### src/rtl/timer_sched.sv
// Interval sequencer: buffers up to DEPTH values and issues each to a timer, waiting for done between issues.
// Optional periodic re-issue of the last interval is enabled by defining TIMER_SCHED_REPEAT_EN.
module timer_sched #(
   parameter int W     = 8,
   parameter int DEPTH = 4
) (
   input  logic                       clock,
   input  logic                       reset,
   input  logic [W-1:0]               in_value,
   input  logic                       in_valid,
   output logic                       in_ready,
   input  logic                       cancel,
   input  logic                       done,
`ifdef TIMER_SCHED_REPEAT_EN
   input  logic                       repeat_en,
`endif
   output logic [W-1:0]               out_value,
   output logic                       out_put,
   output logic                       busy,
   output logic [$clog2(DEPTH):0]     count
);

   localparam int AW = $clog2(DEPTH);
   localparam int CW = AW + 1;

   typedef enum logic [1:0] {S_IDLE, S_LOAD, S_WAIT} state_e;

   state_e         state_q;
   logic [AW-1:0]  wr_ptr_q, rd_ptr_q;
   logic [CW-1:0]  count_q;
   logic [W-1:0]   out_value_q;
   logic           out_put_q;
   logic           busy_q;
   logic [W-1:0]   mem_q [DEPTH];

   logic           push, pop, rearm;

   // No bypass: a full FIFO refuses input even when a pop happens on the same edge.
   assign in_ready = (count_q != CW'(DEPTH));
   assign push     = in_valid && in_ready;

   always_comb begin
      // NOTE: every signal gets a default first so no path leaves it unassigned, which would infer a latch.
      pop   = 1'b0;
      rearm = 1'b0;
      case (state_q)
         S_IDLE: pop = (count_q != '0);
         S_WAIT: begin
            if (done) begin
               pop = (count_q != '0);
`ifdef TIMER_SCHED_REPEAT_EN
               rearm = (count_q == '0) && repeat_en;
`endif
            end
         end
         default: ;
      endcase
   end

   // NOTE: storage has no reset; only pointers and count define validity, so stale data is never observed.
   always_ff @(posedge clock) begin
      if (push && !cancel) mem_q[wr_ptr_q] <= in_value;
   end

   // NOTE: sequential state uses non-blocking assignments so every register samples pre-edge values.
   always_ff @(posedge clock or negedge reset) begin
      if (!reset) begin
         state_q     <= S_IDLE;
         wr_ptr_q    <= '0;
         rd_ptr_q    <= '0;
         count_q     <= '0;
         out_value_q <= '0;
         out_put_q   <= 1'b0;
         busy_q      <= 1'b0;
      end else if (cancel) begin
         state_q   <= S_IDLE;
         wr_ptr_q  <= '0;
         rd_ptr_q  <= '0;
         count_q   <= '0;
         out_put_q <= 1'b0;
         busy_q    <= 1'b0;
      end else begin
         if (push) wr_ptr_q <= wr_ptr_q + AW'(1);
         if (pop)  rd_ptr_q <= rd_ptr_q + AW'(1);
         if (push && !pop)      count_q <= count_q + CW'(1);
         else if (pop && !push) count_q <= count_q - CW'(1);

         case (state_q)
            S_IDLE: begin
               if (pop) begin
                  state_q     <= S_LOAD;
                  out_value_q <= mem_q[rd_ptr_q];
                  out_put_q   <= 1'b1;
                  busy_q      <= 1'b1;
               end
            end
            S_LOAD: begin
               state_q   <= S_WAIT;
               out_put_q <= 1'b0;
            end
            S_WAIT: begin
               if (pop) begin
                  state_q     <= S_LOAD;
                  out_value_q <= mem_q[rd_ptr_q];
                  out_put_q   <= 1'b1;
               end else if (rearm) begin
                  state_q   <= S_LOAD;
                  out_put_q <= 1'b1;
               end else if (done) begin
                  state_q <= S_IDLE;
                  busy_q  <= 1'b0;
               end
            end
            default: state_q <= S_IDLE;
         endcase
      end
   end

   assign out_value = out_value_q;
   assign out_put   = out_put_q;
   assign busy      = busy_q;
   assign count     = count_q;

endmodule

### config.mk
export PLATFORM = ihp-sg13g2
export DESIGN_NAME = timer_sched
export DESIGN_NICKNAME = d
export VERILOG_FILES = /design/src/rtl/timer_sched.sv
export SDC_FILE = /design/constraint.sdc
export NUM_CORES = 1
export LEC_CHECK = 0
export BUFFER_PORTS_ARGS = -buffer_cell sg13g2_buf_2
export CAP_MARGIN = 0
export CORE_MARGIN = 20
export CORE_UTILIZATION = 40
export CTS_CLUSTER_DIAMETER = 100
export DETAILED_ROUTE_END_ITERATION = 6
export HOLD_SLACK_MARGIN = 0.1
export PLACE_DENSITY = 0.58
export SKIP_CTS_REPAIR_TIMING = 1
export SLEW_MARGIN = 5
export SYNTH_ARGS = -nofsm -noshare
export SYNTH_HDL_FRONTEND = slang
export SYNTH_SLANG_ARGS = --single-unit
### constraint.sdc
create_clock -name clock -period 1.1 [get_ports clock]
set_input_delay 0.11 -clock clock [delete_from_list [all_inputs] [get_ports clock]]
set_output_delay 0.11 -clock clock [all_outputs]
set_load 0.02 [all_outputs]
==> run summary, run 1 <==
Worst R2R Setup Slack = 0.07 ns
routability cong. = 0.469
min cycle time layout = 1.03 ns
Final Hold Viols = 0
crit path launch = done
xor/xnor cell area share of the yosys netlist = 1.74%
sequential fraction of the synthesis area = 59.7%
CP Capture Type = flip-flop
reg2reg path depth = 5
pins over their fanout limit = 0
CTS root buf = buf_4
row count = 26
clk slew on worst S/H paths = 0.05 ns
final instance area = 5020 um2
area fraction of the dominant cell type after synthesis = 59.7%
Area contributors post-synth = dfrbpq_1 60%, mux2_1 17%, mux4_1 7.3%, xnor2_1 1.7%, nor2_1 1.6%
reg2reg start = count[2]
die footprint = 20200 um2
clock sinks = 51
status = completed
largest family of logic cells by synthesized area = multiplexers
Slew HR = 91.9%
setup TNS = 0 ns
CTS max path bufs = 2
worst skew pair latency = 0.24 ns
mux share of post-synthesis cell area = 24.6%
Tapcells = 0
Die X = 142 um
# H-tree levels = 3
final net count = 260
Leak Pwr = 340 nW
Mapped Area = 4180 um2
Starting Density = 41.8%
endpoints failing setup = 0
area grow syn2layout = 19.9%
final slew viol count = 0
Avg Synthesized Cell Area = 25.5 um2
vias in the first global route = 1577
Total Routed Length = 6.87 mm
CP startpoint kind = input pin
IO Pins = 27
gate count of the mapped netlist = 164
post-layout util = 50.1%
Core Box Area = 10000 um2
hpwl dp = 5.03 mm
worst-path fanout max = 5
synth unique cells = 28
# diodes = 0
routed length per placed instance = 27.5 um
TritonCTS buffer count = 9
yosys warns = 1
final setup skew = 0.00480 ns
number of port buffers = 26
Fmax achieved = 971 MHz
die height = 142 um
Critical Path AT = 1.16 ns
initial antenna violation count = 0
global route total overflow = 0
number of vias per cell = 5.76
worst-margin pin slew = 0.203 ns
RSZ-0062 raised after global routing = false
period utilization = 93.7%
FF-to-FF End = mem_q[1][1]
simple-gate portion of the synthesized area = 7.85%
MaxCap Viol Count = 0
Compound-Gate Fraction of Synth Area = 2.95%
area leader, netlist = dfrbpq_1
Filler cells = 565
Area after DPL = 4680 um2
WHS = 0.117 ns
hold crit path type = input pin to async pin
first-pass iteration count of the detailed router = 4
Yosys reg bits = 51
largest net degree at the start of global routing = 9
Crit path required time = 1.23 ns
Worst Setup Path Type = input pin to flip-flop
Tot GR Track Use = 5.02%
drt drc = 0
share of cells above drive strength 1 = 21.6%
CTS tree = built
first-pass GRT wire length = 10.7 mm
maximum VDD drop = 8.64 mV
drt first-iter violations = 50
via count = 1440
Antenna Nets Post-Route = 0
Pwr Density = 1100 nW/um2
## stage by stage
stage / total power, W / std cells / setup WS [ns]
global placement: 0.00477 / 226 / 0.0683
CTS: 0.00554 / 240 / -0.0129
global route: 0.00575 / 250 / 0.0139
finish: 0.00550 / 250 / 0.0698
floorplan: 0.00443 / 195 / 0.0655
detailed placement: 0.00482 / 226 / 0.0142
## kinds of logic after synthesis
family                 after synthesis
buffers and inverters               13
XOR/XNOR                             5
AO/OA/AOI/OAI                       12
multiplexers                        48
flip-flops                          51
other                                1
AND/OR/NAND/NOR                     34
## critical path: stages
cell           delay [ns]
dlygate4sd3_1        0.35
buf_2                0.09
nor2b_2              0.05
nor3_2               0.11
nor2b_2              0.14
buf_2                0.14
mux2_1               0.18
## synthesized netlist by cell type
cell      instances
buf_2             3
a21o_1            1
inv_1             5
nor2b_2           2
buf_8             1
and2_1            3
nand4_1           2
nor3_1            2
buf_1             2
xnor2_1           5
nor2_1            9
nand2_1           2
nand3_1           1
nor2_2            1
mux4_1            8
nor2b_1           4
tiehi             1
a21oi_2           2
nand2b_1          1
a21oi_1           6
buf_4             2
and4_1            1
or2_2             1
nor4_1            3
o21ai_1           3
dfrbpq_1         51
mux2_1           40
nor3_2            2
## registers in the layout (all words and copies together) (netlist names)
register / count
wr_ptr_q: 2
mem_q: 32
state_q: 2
busy: 1
count: 3
rd_ptr_q: 2
out_value: 8
out_put: 1
## placed cells by master (no fill, tap or decap), types with 2 or more instances in the layout
| cell type | n |
|---|---|
| buf_1 | 5 |
| buf_4 | 12 |
| dfrbpq_2 | 2 |
| xnor2_1 | 5 |
| tiehi | 32 |
| a21oi_2 | 2 |
| nor3_2 | 2 |
| mux4_1 | 8 |
| and2_1 | 2 |
| nor3_1 | 2 |
| nor2b_1 | 4 |
| buf_2 | 30 |
| mux2_1 | 40 |
| dfrbpq_1 | 49 |
| a21oi_1 | 6 |
| o21ai_1 | 3 |
| nor4_1 | 3 |
| nand2_1 | 2 |
| nand4_1 | 2 |
| inv_1 | 10 |
| nor2b_2 | 2 |
| nor2_1 | 9 |
| dlygate4sd3_1 | 10 |
## power breakdown
| part | switching [W] | internal (W) |
|---|---|---|
| Sequential | 0.000221 | 0.00326 |
| Combinational | 0.000527 | 0.000783 |
| Clock | 0.000397 | 0.000315 |
| Total | 0.00114 | 0.00436 |
## per-layer routing
metal	vias up	wire length (um)	GRT usage, %
Metal1	771	-	-
Metal2	655	3940	13.5
Metal3	14	2890	7.37
Metal4	0	51	0
Metal5	-	0	0
## area by class of cell
type	count	area [um2]	share of cell area [%]
repair buffers	49	539	10.7
inverters	5	27.2	0.543
tie cells	32	232	4.63
clock buffers	9	131	2.60
clock inverters	5	27.2	0.543
multi-input cells	99	1560	31.0
flip-flops and latches	51	2500	49.9
## worst max-delay path by stage
stage | to | cells after the start
2_1_floorplan | mem_q[0][0] | 5
3_3_place_gp | mem_q[1][2] | 5
3_5_place_dp | mem_q[1][4] | 5
4_1_cts | mem_q[1][1] | 5
5_1_grt | mem_q[1][1] | 5
6_report | out_value[6] | 7
No activity file was read; power rests on OpenSTA's default activity.
==> run 2: changes to the inputs <==
--- a/config.mk
+++ b/config.mk
@@ -7,8 +7,8 @@
 export LEC_CHECK = 0
 export BUFFER_PORTS_ARGS = -buffer_cell sg13g2_buf_2
 export CAP_MARGIN = 0
-export CORE_MARGIN = 20
 export CORE_UTILIZATION = 40
+export CTS_BUF_LIST = sg13g2_buf_8
 export CTS_CLUSTER_DIAMETER = 100
 export DETAILED_ROUTE_END_ITERATION = 6
 export HOLD_SLACK_MARGIN = 0.1
==> run 2 against run 1 <==
Routed wire length fell by 3.3%; die area is 6.9% lower; via count fell by 3.8%; sequential share of layout area increased by 0.44 points; clock skew shrank 0.0035 ns; register-to-register slack is essentially flat; highest routed layer unchanged; flip-flop and latch count did not move; utilization fell by 0.51 points; largest cell class unchanged; largest power group unchanged; final area shrank 1.0%.
==> run summary, run 2 (synthesis gave the netlist of run 1 again) <==
status = completed (unchanged)
worst path buffer plus inverter count = 1 (was 3)
IO Pins = 27 (unchanged)
routability cong. = 0.467 (was 0.469)
WHS Path Cells = 2
FF-to-FF End = mem_q[2][1] (was mem_q[1][1])
vias in the first global route = 1534 (was 1577)
worst skew pair latency = 0.17 ns (was 0.24 ns)
Fmax achieved = 963 MHz (was 971 MHz)
Antenna Nets Post-Route = 0 (unchanged)
CP startpoint kind = flip-flop (was input pin)
Slew HR = 92.1% (was 91.9%)
first-pass iteration count of the detailed router = 6 (was 4)
Starting Density = 41.8% (unchanged)
MaxCap Viol Count = 0 (unchanged)
drt drc = 0 (unchanged)
period utilization = 94.4% (was 93.7%)
reg2reg path depth = 5 (unchanged)
clk slew on worst S/H paths = 0.03 ns (was 0.05 ns)
Area after DPL = 4690 um2 (was 4680 um2)
Worst Hold Path EP = rd_ptr_q[1]
number of port buffers = 26 (unchanged)
Crit path required time = 1.16 ns (was 1.23 ns)
via count = 1386 (was 1440)
Tot Pwr = 0.00586 W (was 0.00550 W)
CTS root buf = buf_8 (was buf_4)
# diodes = 0 (unchanged)
Internal = 0.00466 W (was 0.00436 W)
CTS tree = built (unchanged)
initial antenna violation count = 0 (unchanged)
final slew viol count = 0 (unchanged)
row count = 26 (unchanged)
number of vias per cell = 5.70 (was 5.76)
Psw = 0.00120 W (was 0.00114 W)
share of cells above drive strength 1 = 21.8% (was 21.6%)
pins over their fanout limit = 0 (unchanged)
worst-margin pin slew = 0.199 ns (was 0.203 ns)
slowest CP cell = dfrbpq_1 (was dlygate4sd3_1)
Final Hold Viols = 0 (unchanged)
max reg flops = 32 (unchanged)
# H-tree levels = 3 (unchanged)
most common cell after layout, fill and taps aside = dfrbpq_1 (unchanged)
final net count = 253 (was 260)
drt first-iter violations = 71 (was 50)
delay-heaviest family, CP = flip-flops (was buffers and inverters)
post-layout util = 49.6% (was 50.1%)
die height = 137 um (was 142 um)
die footprint = 18800 um2 (was 20200 um2)
clock sinks = 51 (unchanged)
hold crit path type = input pin to flip-flop (was input pin to async pin)
Worst R2R Setup Slack = 0.06 ns (was 0.07 ns)
CP Capture Type = flip-flop (unchanged)
Leak Pwr = 340 nW (about the same)
hpwl dp = 4.85 mm (was 5.03 mm)
most frequent cells in the layout = 51 x dfrbpq_1, 40 x mux2_1, 32 x tiehi (was 49 x dfrbpq_1, 40 x mux2_1, 32 x tiehi)
Tot GR Track Use = 5.24% (was 5.02%)
min cycle time layout = 1.04 ns (was 1.03 ns)
Tapcells = 0 (unchanged)
Total Routed Length = 6.64 mm (was 6.87 mm)
final setup skew = 0.00135 ns (was 0.00480 ns)
RSZ-0062 raised after global routing = false (unchanged)
Comb power frac = 22.1% (was 23.8%)
largest stage delay on the critical path = 0.25 ns (was 0.35 ns)
TritonCTS buffer count = 9 (unchanged)
Cell Chain, Critical Path = nor2_2, a21oi_2, nand4_1, buf_2, mux2_1 (was dlygate4sd3_1, buf_2, nor2b_2, nor3_2, nor2b_2, buf_2, mux2_1)
endpoints failing setup = 0 (unchanged)
global route total overflow = 0 (unchanged)
routed length per placed instance = 27.3 um (was 27.5 um)
final instance area = 4960 um2 (was 5020 um2)
Core Box Area = 10000 um2 (unchanged)
CTS max path bufs = 2 (unchanged)
Biggest register = mem_q (unchanged)
Worst Setup Path Type = flip-flop to flip-flop (was input pin to flip-flop)
Die X = 137 um (was 142 um)
first-pass GRT wire length = 10.8 mm (was 10.7 mm)
Pwr Density = 1180 nW/um2 (was 1100 nW/um2)
setup TNS = 0 ns (unchanged)
Sw Ratio = 20.4% (was 20.8%)
area grow syn2layout = 18.7% (was 19.9%)
Clock Power Share = 18.2% (was 12.9%)
largest net degree at the start of global routing = 9 (unchanged)
Flop pwr share = 59.7% (was 63.3%)
Hold Crit Start = cancel
maximum VDD drop = 8.16 mV (was 8.64 mV)
reg2reg start = count[0] (was count[2])
Critical Path AT = 1.09 ns (was 1.16 ns)
worst-path fanout max = 8 (was 5)
-- run 2: worst max path at each step --
stage	cells after the start	endpoint	slack [ns]	startpoint
after CTS	5	mem_q[1][0]	0.05	count[0]
after detailed placement	5	mem_q[1][6]	0.06	count[0]
after floorplan	5	mem_q[0][0]	0.07	count[1]
final	5	mem_q[2][1]	0.06	count[0]
after global placement	5	mem_q[3][2]	0.10	count[0]
after global routing	5	mem_q[1][4]	0.003	count[0]
-- run 2: area by class of cell --
type / count / area [um2]
fillers: 578 / 5040
flip-flops and latches: 51 / 2500
multi-input cells: 99 / 1550
repair buffers: 42 / 412
tie cells: 32 / 232
clock buffers: 9 / 212
clock inverters: 5 / 27.2
inverters: 5 / 27.2
-- run 2: metrics by stage --
stage	hold WS (ns)	std cells	setup slack (ns)
final	0.119	243	0.0612
after global routing	0.128	243	0.00327
after CTS	0.108	240	0.0469
after detailed placement	0.297	226	0.0623
after global placement	0.297	226	0.105
after floorplan	0.207	195	0.0655
-- run 2: worst reg2reg max path, stage delays in order (launching register included) --
cell	delay, ns
dfrbpq_1	0.25
nor2_2	0.10
a21oi_2	0.10
nand4_1	0.12
buf_2	0.18
mux2_1	0.17
-- run 2: power by group through the flow --
| stage | Combinational, W | Clock (W) | Sequential, W |
|---|---|---|---|
| floorplan | 0.000884 | 0 | 0.00355 |
| global placement | 0.00128 | 0 | 0.00351 |
| detailed placement | 0.00129 | 0 | 0.00353 |
| CTS | 0.00130 | 0.00110 | 0.00351 |
| global route | 0.00141 | 0.00117 | 0.00356 |
| finish | 0.00129 | 0.00107 | 0.00350 |
-- run 2: per-layer routing --
metal	wire length, um	global-route usage (%)	part of all wire (%)
Metal5	0	0	0
Metal2	3700	14.0	56
Metal4	75	0	1.1
Metal3	2870	7.75	43
